===== config.mk =====
export PLATFORM = asap7
export DESIGN_NAME = bsg_mesh_traffic_node
export DESIGN_NICKNAME = d
export VERILOG_FILES = /design/src/rtl/bsg_mesh_traffic_node.sv
export SDC_FILE = /design/constraint.sdc
export NUM_CORES = 1
export LEC_CHECK = 0
export ABC_AREA = 1
export BUFFER_PORTS_ARGS = -buffer_cell BUFx2_ASAP7_75t_R
export CORE_MARGIN = 0.5
export CORE_UTILIZATION = 50
export CORNER = WC
export CTS_BUF_LIST = BUFx8_ASAP7_75t_R BUFx16f_ASAP7_75t_R
export CTS_CLUSTER_SIZE = 28
export DETAILED_ROUTE_END_ITERATION = 8
export GPL_ROUTABILITY_DRIVEN = 0
export PLACE_DENSITY = 0.72
export REMOVE_ABC_BUFFERS = 1
export SKIP_CTS_REPAIR_TIMING = 1
export SLEW_MARGIN = 0
export SYNTH_ARGS = -nofsm -noshare
export SYNTH_HDL_FRONTEND = slang
export SYNTH_SLANG_ARGS = --single-unit

===== constraint.sdc =====
# times in ps, capacitances in fF
create_clock -name clk_i -period 800 [get_ports clk_i]
set_clock_uncertainty 20 [all_clocks]
set_input_delay 40 -clock clk_i [delete_from_list [all_inputs] [get_ports clk_i]]
set_output_delay 40 -clock clk_i [all_outputs]
set_load 2 [all_outputs]

===== src/rtl/bsg_mesh_traffic_node.sv =====
// bsg_mesh_traffic_node
//   Per-tile traffic generator and checker for the P port of a mesh router.
//   The generator sends packets_p rounds of 2**(x+y) packets using one of
//   three destination patterns (all-to-all, transpose, LFSR-random). Each
//   packet carries a per-destination sequence number. The checker accepts
//   every incoming packet, flags misroutes and per-source sequence breaks,
//   and keeps saturating counters plus a sticky first-error code.
//
// Ports
//   clk_i, reset_n_i        clock, asynchronous active-low reset
//   my_x_i, my_y_i          coordinates of this tile
//   mode_i, start_i         pattern select (sampled on start), start pulse
//   data_o, v_o, ready_i    outgoing packet, valid/ready handshake
//   data_i, v_i, yumi_o     incoming packet, valid, consume (= v_i)
//   sent_count_o            packets sent (saturating)
//   recv_count_o            packets accepted (saturating)
//   gen_done_o              all packets sent
//   error_o, error_code_o   sticky error, first error (1 misroute, 2 sequence)
//
// Packet layout, LSB first: dest_x, dest_y, src_x, src_y, seq.

module bsg_mesh_traffic_node #(
   parameter int x_cord_width_p = 2,
   parameter int y_cord_width_p = 2,
   parameter int seq_width_p    = 8,
   parameter int packets_p      = 4,
   parameter int lfsr_seed_p    = 'h5A,
   localparam int id_w_lp       = x_cord_width_p + y_cord_width_p,
   localparam int width_lp      = 2*id_w_lp + seq_width_p
) (
   input  logic                      clk_i,
   input  logic                      reset_n_i,
   input  logic [x_cord_width_p-1:0] my_x_i,
   input  logic [y_cord_width_p-1:0] my_y_i,
   input  logic [1:0]                mode_i,
   input  logic                      start_i,
   output logic [width_lp-1:0]       data_o,
   output logic                      v_o,
   input  logic                      ready_i,
   input  logic [width_lp-1:0]       data_i,
   input  logic                      v_i,
   output logic                      yumi_o,
   output logic [31:0]               sent_count_o,
   output logic [31:0]               recv_count_o,
   output logic                      gen_done_o,
   output logic                      error_o,
   output logic [1:0]                error_code_o
);

   localparam int nodes_lp   = 1 << id_w_lp;
   localparam int round_w_lp = (packets_p > 1) ? $clog2(packets_p) : 1;
   localparam bit transpose_ok_lp = (x_cord_width_p == y_cord_width_p);
   localparam logic [15:0] seed_lp = 16'(lfsr_seed_p);

   typedef enum logic [1:0] {IDLE, SEND, DONE} state_e;

   function automatic logic [31:0] sat_inc(input logic [31:0] v);
      return (v == 32'hFFFF_FFFF) ? v : v + 32'd1;
   endfunction

   // x^16 + x^14 + x^13 + x^11 + 1, maximal length
   function automatic logic [15:0] lfsr_next(input logic [15:0] v);
      return {v[14:0], v[15] ^ v[13] ^ v[12] ^ v[10]};
   endfunction

   state_e                 state_q, state_d;
   logic [1:0]             mode_q, mode_d;
   logic [id_w_lp-1:0]     index_q, index_d;
   logic [round_w_lp-1:0]  round_q, round_d;
   logic [15:0]            lfsr_q, lfsr_d;
   logic [31:0]            sent_q, sent_d, recv_q, recv_d;
   logic                   err_q, err_d;
   logic [1:0]             code_q, code_d;
   logic [seq_width_p-1:0] dest_seq_q [nodes_lp];
   logic [seq_width_p-1:0] dest_seq_d [nodes_lp];
   logic [seq_width_p-1:0] exp_seq_q  [nodes_lp];
   logic [seq_width_p-1:0] exp_seq_d  [nodes_lp];

   logic [id_w_lp-1:0]     my_id, dest, seed_id;
   logic [id_w_lp-1:0]     in_dest, in_src;
   logic [seq_width_p-1:0] in_seq;
   logic [15:0]            seeded;
   logic                   last_xfer;

   assign my_id   = {my_y_i, my_x_i};
   // transposed id: dest_x = my_y, dest_y = my_x (only meaningful for square ids)
   assign seed_id = {my_x_i, my_y_i};

   // The seed is applied at start so the reset value stays a constant; the
   // LFSR is only observed in SEND so this is indistinguishable externally.
   // An all-zero seed would lock the LFSR, so it is bumped to 1.
   assign seeded = ((seed_lp ^ 16'(my_id)) == 16'd0) ? 16'd1 : (seed_lp ^ 16'(my_id));

   always_comb begin
      dest = my_id ^ index_q;
      if (mode_q == 2'd1 && transpose_ok_lp) dest = seed_id;
      else if (mode_q == 2'd2)               dest = lfsr_q[id_w_lp-1:0];
   end

   assign data_o    = {dest_seq_q[dest], my_id, dest};
   assign last_xfer = (index_q == id_w_lp'(nodes_lp-1)) &&
                      (round_q == round_w_lp'(packets_p-1));

   assign in_dest = data_i[id_w_lp-1:0];
   assign in_src  = data_i[2*id_w_lp-1:id_w_lp];
   assign in_seq  = data_i[width_lp-1:2*id_w_lp];

   assign yumi_o       = v_i;
   assign sent_count_o = sent_q;
   assign recv_count_o = recv_q;
   assign error_o      = err_q;
   assign error_code_o = code_q;

   always_comb begin
      state_d    = state_q;
      mode_d     = mode_q;
      index_d    = index_q;
      round_d    = round_q;
      lfsr_d     = lfsr_q;
      sent_d     = sent_q;
      recv_d     = recv_q;
      err_d      = err_q;
      code_d     = code_q;
      dest_seq_d = dest_seq_q;
      exp_seq_d  = exp_seq_q;
      v_o        = 1'b0;
      gen_done_o = 1'b0;

      case (state_q)
         IDLE: begin
            if (start_i) begin
               state_d = SEND;
               mode_d  = mode_i;
               index_d = '0;
               round_d = '0;
               lfsr_d  = seeded;
            end
         end
         SEND: begin
            v_o = 1'b1;
            if (ready_i) begin
               sent_d           = sat_inc(sent_q);
               dest_seq_d[dest] = dest_seq_q[dest] + 1'b1;
               index_d          = index_q + 1'b1;
               if (index_q == id_w_lp'(nodes_lp-1)) round_d = round_q + 1'b1;
               lfsr_d           = lfsr_next(lfsr_q);
               if (last_xfer) state_d = DONE;
            end
         end
         DONE:    gen_done_o = 1'b1;
         default: state_d = IDLE;
      endcase

      // Checker: misroute has priority; a sequence break resyncs to seq+1.
      if (v_i) begin
         recv_d = sat_inc(recv_q);
         if (in_dest != my_id) begin
            if (!err_q) begin
               err_d  = 1'b1;
               code_d = 2'd1;
            end
         end else if (in_seq != exp_seq_q[in_src]) begin
            if (!err_q) begin
               err_d  = 1'b1;
               code_d = 2'd2;
            end
            exp_seq_d[in_src] = in_seq + 1'b1;
         end else begin
            exp_seq_d[in_src] = exp_seq_q[in_src] + 1'b1;
         end
      end
   end

   always_ff @(posedge clk_i or negedge reset_n_i) begin
      if (!reset_n_i) begin
         state_q    <= IDLE;
         mode_q     <= 2'd0;
         index_q    <= '0;
         round_q    <= '0;
         lfsr_q     <= seed_lp;
         sent_q     <= 32'd0;
         recv_q     <= 32'd0;
         err_q      <= 1'b0;
         code_q     <= 2'd0;
         dest_seq_q <= '{default: '0};
         exp_seq_q  <= '{default: '0};
      end else begin
         state_q    <= state_d;
         mode_q     <= mode_d;
         index_q    <= index_d;
         round_q    <= round_d;
         lfsr_q     <= lfsr_d;
         sent_q     <= sent_d;
         recv_q     <= recv_d;
         err_q      <= err_d;
         code_q     <= code_d;
         dest_seq_q <= dest_seq_d;
         exp_seq_q  <= exp_seq_d;
      end
   end

endmodule


==> flow_summary.json <==
{
  "clock_buffer_count_from_cts": 22,
  "clk_transition_reported_paths_ps": 22,
  "outcome": "completed",
  "final_layout_size_suffix_gt1_share_pct": 16.1,
  "cap_viol_max_count": 0,
  "synth.distinct_cells": 42,
  "pre_cts_slack_ps": -1.10,
  "power_frac_seq_pct": 27.7,
  "yosysTopAreaCell": "DFFASRHQNx1_ASAP7_75t_R",
  "via_count_of_the_first_global_routing_pass": 18400,
  "dp_hpwl_mm": 4.20,
  "wl_m4_um": 627,
  "totalNegativeSetupSlack_ps": 0,
  "routed_vias": 20500,
  "clock_latency_ps": 136,
  "std_cell_rows": 91,
  "cts_tree": "built",
  "post_synth_inst_count": 2275,
  "timing.reg2reg.worst_path_depth": 13,
  "yosys_most_used_dff": "DFFASRHQNx1_ASAP7_75t_R",
  "timing.critical_path.arrival_ps": 844,
  "grt_start_max_net_pins": 73,
  "yosysMostFrequentCell": "NOR2x1_ASAP7_75t_R",
  "detail_route.vias_per_cell": 7.08,
  "power.leakage_nw": 3090,
  "post_synthesis_instance_area_sq_um": 307,
  "diodes": 0,
  "wl_m3_mm": 2.99,
  "endpoint_kind": "flop",
  "core_region_area_sq_um": 606,
  "fin_crit_sh_pct": 95.9,
  "io_buffer_count": 112,
  "finish.net_count": 2719,
  "ff2ff_setup_slack_ps": 33,
  "required_ps": 877,
  "min-delay-start": "my_x_i[1]",
  "ant_nets": 0,
  "switching_power_w": 0.00113,
  "cp_max_fo": 16,
  "clock_power_share_pct": 13.3,
  "post_synth_main_area_contributors": "DFFASRHQNx1_ASAP7_75t_R (43%), NOR2x1_ASAP7_75t_R (11%), AOI21x1_ASAP7_75t_R (7.0%)",
  "floorplan.initialDensity_pct": 50.6,
  "syn_area_per_cell_sq_um": 0.135,
  "drt-initial-drc-count": 390,
  "fp.dieH_um": 25.8,
  "cellPowerDensity_mw_per_mm2": 6770,
  "detail_route.wirelength.m2_mm": 2.32,
  "final_slew_viol_count": 0,
  "clock.fmax_mhz": 1300,
  "synth-async-reset-ratio_pct": 100,
  "p_comb_share_pct": 59.0,
  "tightest_slew_ps": 264,
  "startpoint_of_the_most_critical_register_to_register_path": "mode_q[0]$_DFFE_PN0P_",
  "synth_top_cell_area_share_pct": 43.1,
  "postSynthRegisterBits": 349,
  "num_io_pins": 113,
  "grtUsageTotal_pct": 10.8,
  "final_critical_path_setup_slack_ps": 33.2,
  "clock_tree.root_cell": "BUFx8_ASAP7_75t_R",
  "maxSlewHeadroom_pct": 17.4,
  "grt_setup_unrepaired": "false",
  "drcViolationCount": 0,
  "finalHoldViolations": 0,
  "hold-worst-slack_ps": 2.37,
  "final_area_sq_um": 339,
  "critical_path.reg2reg.endpoint": "dest_seq_q[122]$_DFFE_PN0P_",
  "peakVddDrop_mv": 5.19,
  "grt_remaining_overflow": 0,
  "holdCritPathClass": "in2reg",
  "synth.top_cells.by_count": "NOR2x1_ASAP7_75t_R (378), DFFASRHQNx1_ASAP7_75t_R (349), INVx1_ASAP7_75t_R (349)",
  "swShare_pct": 49.4,
  "grt_first_pass_wirelength_mm": 9.51,
  "yosysWarningCount": 1,
  "final_core_utilization_pct": 55.9,
  "synth.yosys.seq_area_share_pct": 43.1,
  "placed_area_sq_um": 327,
  "worst_hold_path.endpoint": "lfsr_q[1]$_DFFE_PN1P_",
  "timing.final.crit_period_ps": 767,
  "area_delta_synth_final_pct": 10.4,
  "timing_worst_setup_path_type": "reg2reg",
  "timing.critical_path.from_type": "flop",
  "clock_sink_count": 349,
  "finalSetupViolCount": 0,
  "postRouteWirelength_mm": 6.02,
  "cts_max_level": 1,
  "detailedRoute.firstPassIterationCount": 4,
  "die_extent_in_x_um": 25.8,
  "power.internal_w": 0.00116,
  "number_of_buffers_on_the_longest_clock_path": 3,
  "routed_length_per_instance_um": 2.08,
  "die-area_sq_um": 664,
  "holdPathStages": 5
}
==> final cells by class <==
class | instances | area [sq um]
Clock inverter | 13 | 1.18
Tap cell | 182 | 5.31
Tie cell | 349 | 15.3
Timing Repair Buffer | 181 | 14.3
Sequential cell | 349 | 132
Clock buffer | 27 | 7.49
Fill cell | 3127 | 268
Multi-Input combinational cell | 1431 | 147
Inverter | 358 | 16.0
==> how the worst max path moves through the flow <==
stage	start	end	slack, ps	cells after the start
finish	mode_q[0]$_DFFE_PN0P_	dest_seq_q[122]$_DFFE_PN0P_	33	13
global route	mode_q[1]$_DFFE_PN0P_	data_o[15]	9	12
CTS	mode_q[1]$_DFFE_PN0P_	data_o[15]	-35	11
detailed placement	mode_q[1]$_DFFE_PN0P_	dest_seq_q[87]$_DFFE_PN0P_	-1	14
global placement	mode_q[1]$_DFFE_PN0P_	dest_seq_q[9]$_DFFE_PN0P_	11	12
floorplan	mode_q[0]$_DFFE_PN0P_	dest_seq_q[127]$_DFFE_PN0P_	-604	12
==> metrics by stage <==
| stage | cells | total power [W] |
|---|---|---|
| 6_report | 2890 | 0.00229 |
| 5_1_grt | 2890 | 0.00238 |
| 4_1_cts | 2852 | 0.00229 |
| 3_5_place_dp | 2812 | 0.00198 |
| 3_3_place_gp | 2812 | 0.00197 |
| 2_1_floorplan | 2487 | 0.00185 |
==> power groups by stage <==
stage | clock network (W) | logic (W) | registers, W
floorplan | 0 | 0.00121 | 0.000634
global placement | 0 | 0.00132 | 0.000643
detailed placement | 0 | 0.00134 | 0.000644
CTS | 0.000310 | 0.00134 | 0.000637
global route | 0.000322 | 0.00142 | 0.000642
finish | 0.000305 | 0.00135 | 0.000634
==> worst max-delay path: stages (launching register included) <==
cell                     delay, ps
DFFASRHQNx1_ASAP7_75t_R        109
BUFx6f_ASAP7_75t_R              43
NAND2x2_ASAP7_75t_R             30
OA21x2_ASAP7_75t_R              41
AOI21x1_ASAP7_75t_R             48
NAND2x2_ASAP7_75t_R             72
INVx5_ASAP7_75t_R               43
OAI21x1_ASAP7_75t_R             26
NAND2x2_ASAP7_75t_R             20
NOR2x2_ASAP7_75t_R              43
NOR2x2_ASAP7_75t_R              45
XOR2x2_ASAP7_75t_R              96
NAND2x1_ASAP7_75t_R             35
OA21x2_ASAP7_75t_R              37
==> layout by cell type, fill, tap and decap left out, types with 2 or more instances in the layout <==
cell                       n
AND5x1_ASAP7_75t_R         6
AO21x1_ASAP7_75t_R       192
BUFx6f_ASAP7_75t_R         7
BUFx3_ASAP7_75t_R          3
BUFx5_ASAP7_75t_R          6
AOI22x1_ASAP7_75t_R        8
AND4x1_ASAP7_75t_R         7
AND2x2_ASAP7_75t_R        37
INVx2_ASAP7_75t_R         13
INVx4_ASAP7_75t_R          3
NAND3x1_ASAP7_75t_R        7
OR2x2_ASAP7_75t_R          4
XOR2x2_ASAP7_75t_R        61
NOR2x1_ASAP7_75t_R       376
NAND2x2_ASAP7_75t_R       20
INVx1_ASAP7_75t_R        347
XNOR2x2_ASAP7_75t_R        6
INVx3_ASAP7_75t_R          5
NOR2x2_ASAP7_75t_R        10
INVx5_ASAP7_75t_R          2
OR3x1_ASAP7_75t_R         15
OAI21x1_ASAP7_75t_R      104
AND3x1_ASAP7_75t_R        66
AOI21x1_ASAP7_75t_R      184
BUFx8_ASAP7_75t_R         11
AO22x1_ASAP7_75t_R        32
AO32x1_ASAP7_75t_R         2
DFFASRHQNx1_ASAP7_75t_R  349
OR4x1_ASAP7_75t_R          5
OAI22x1_ASAP7_75t_R       32
TIEHIx1_ASAP7_75t_R      349
NAND2x1_ASAP7_75t_R      187
OA21x2_ASAP7_75t_R        55
BUFx2_ASAP7_75t_R        161
AND2x6_ASAP7_75t_R         7
BUFx16f_ASAP7_75t_R       19
==> layer usage <==
layer,track usage (%),vias to the layer above,part of all wire [%]
M1,-,7656,-
M2,27.6,11600,39
M3,22.0,1161,50
M4,1.91,97,10
M5,1.29,0,1.4
M6,0,0,0
M7,0,-,0
==> state kept, by name (all words and copies together), names as in the netlist, 4 cells and up <==
signal and cells:
index_q 4, lfsr_q 16, recv_count_o 32, exp_seq_q 128, sent_count_o 32, dest_seq_q 128
==> kinds of logic (layout without fill, tap and decap cells) <==
family / count (synthesis) / count (layout) / share of synthesized area [%]
and+or+nand+nor: 751 / 751 / 22.5
AOI/OAI and AO/OA: 613 / 613 / 21.8
buffers and inverters: 494 / 579 / 9.04
DFF: 349 / 349 / 43.1
xor gates and xnor gates: 67 / 67 / 3.50
other: 1 / 349 / 0.0143
Power figures use the tool's default switching activity.
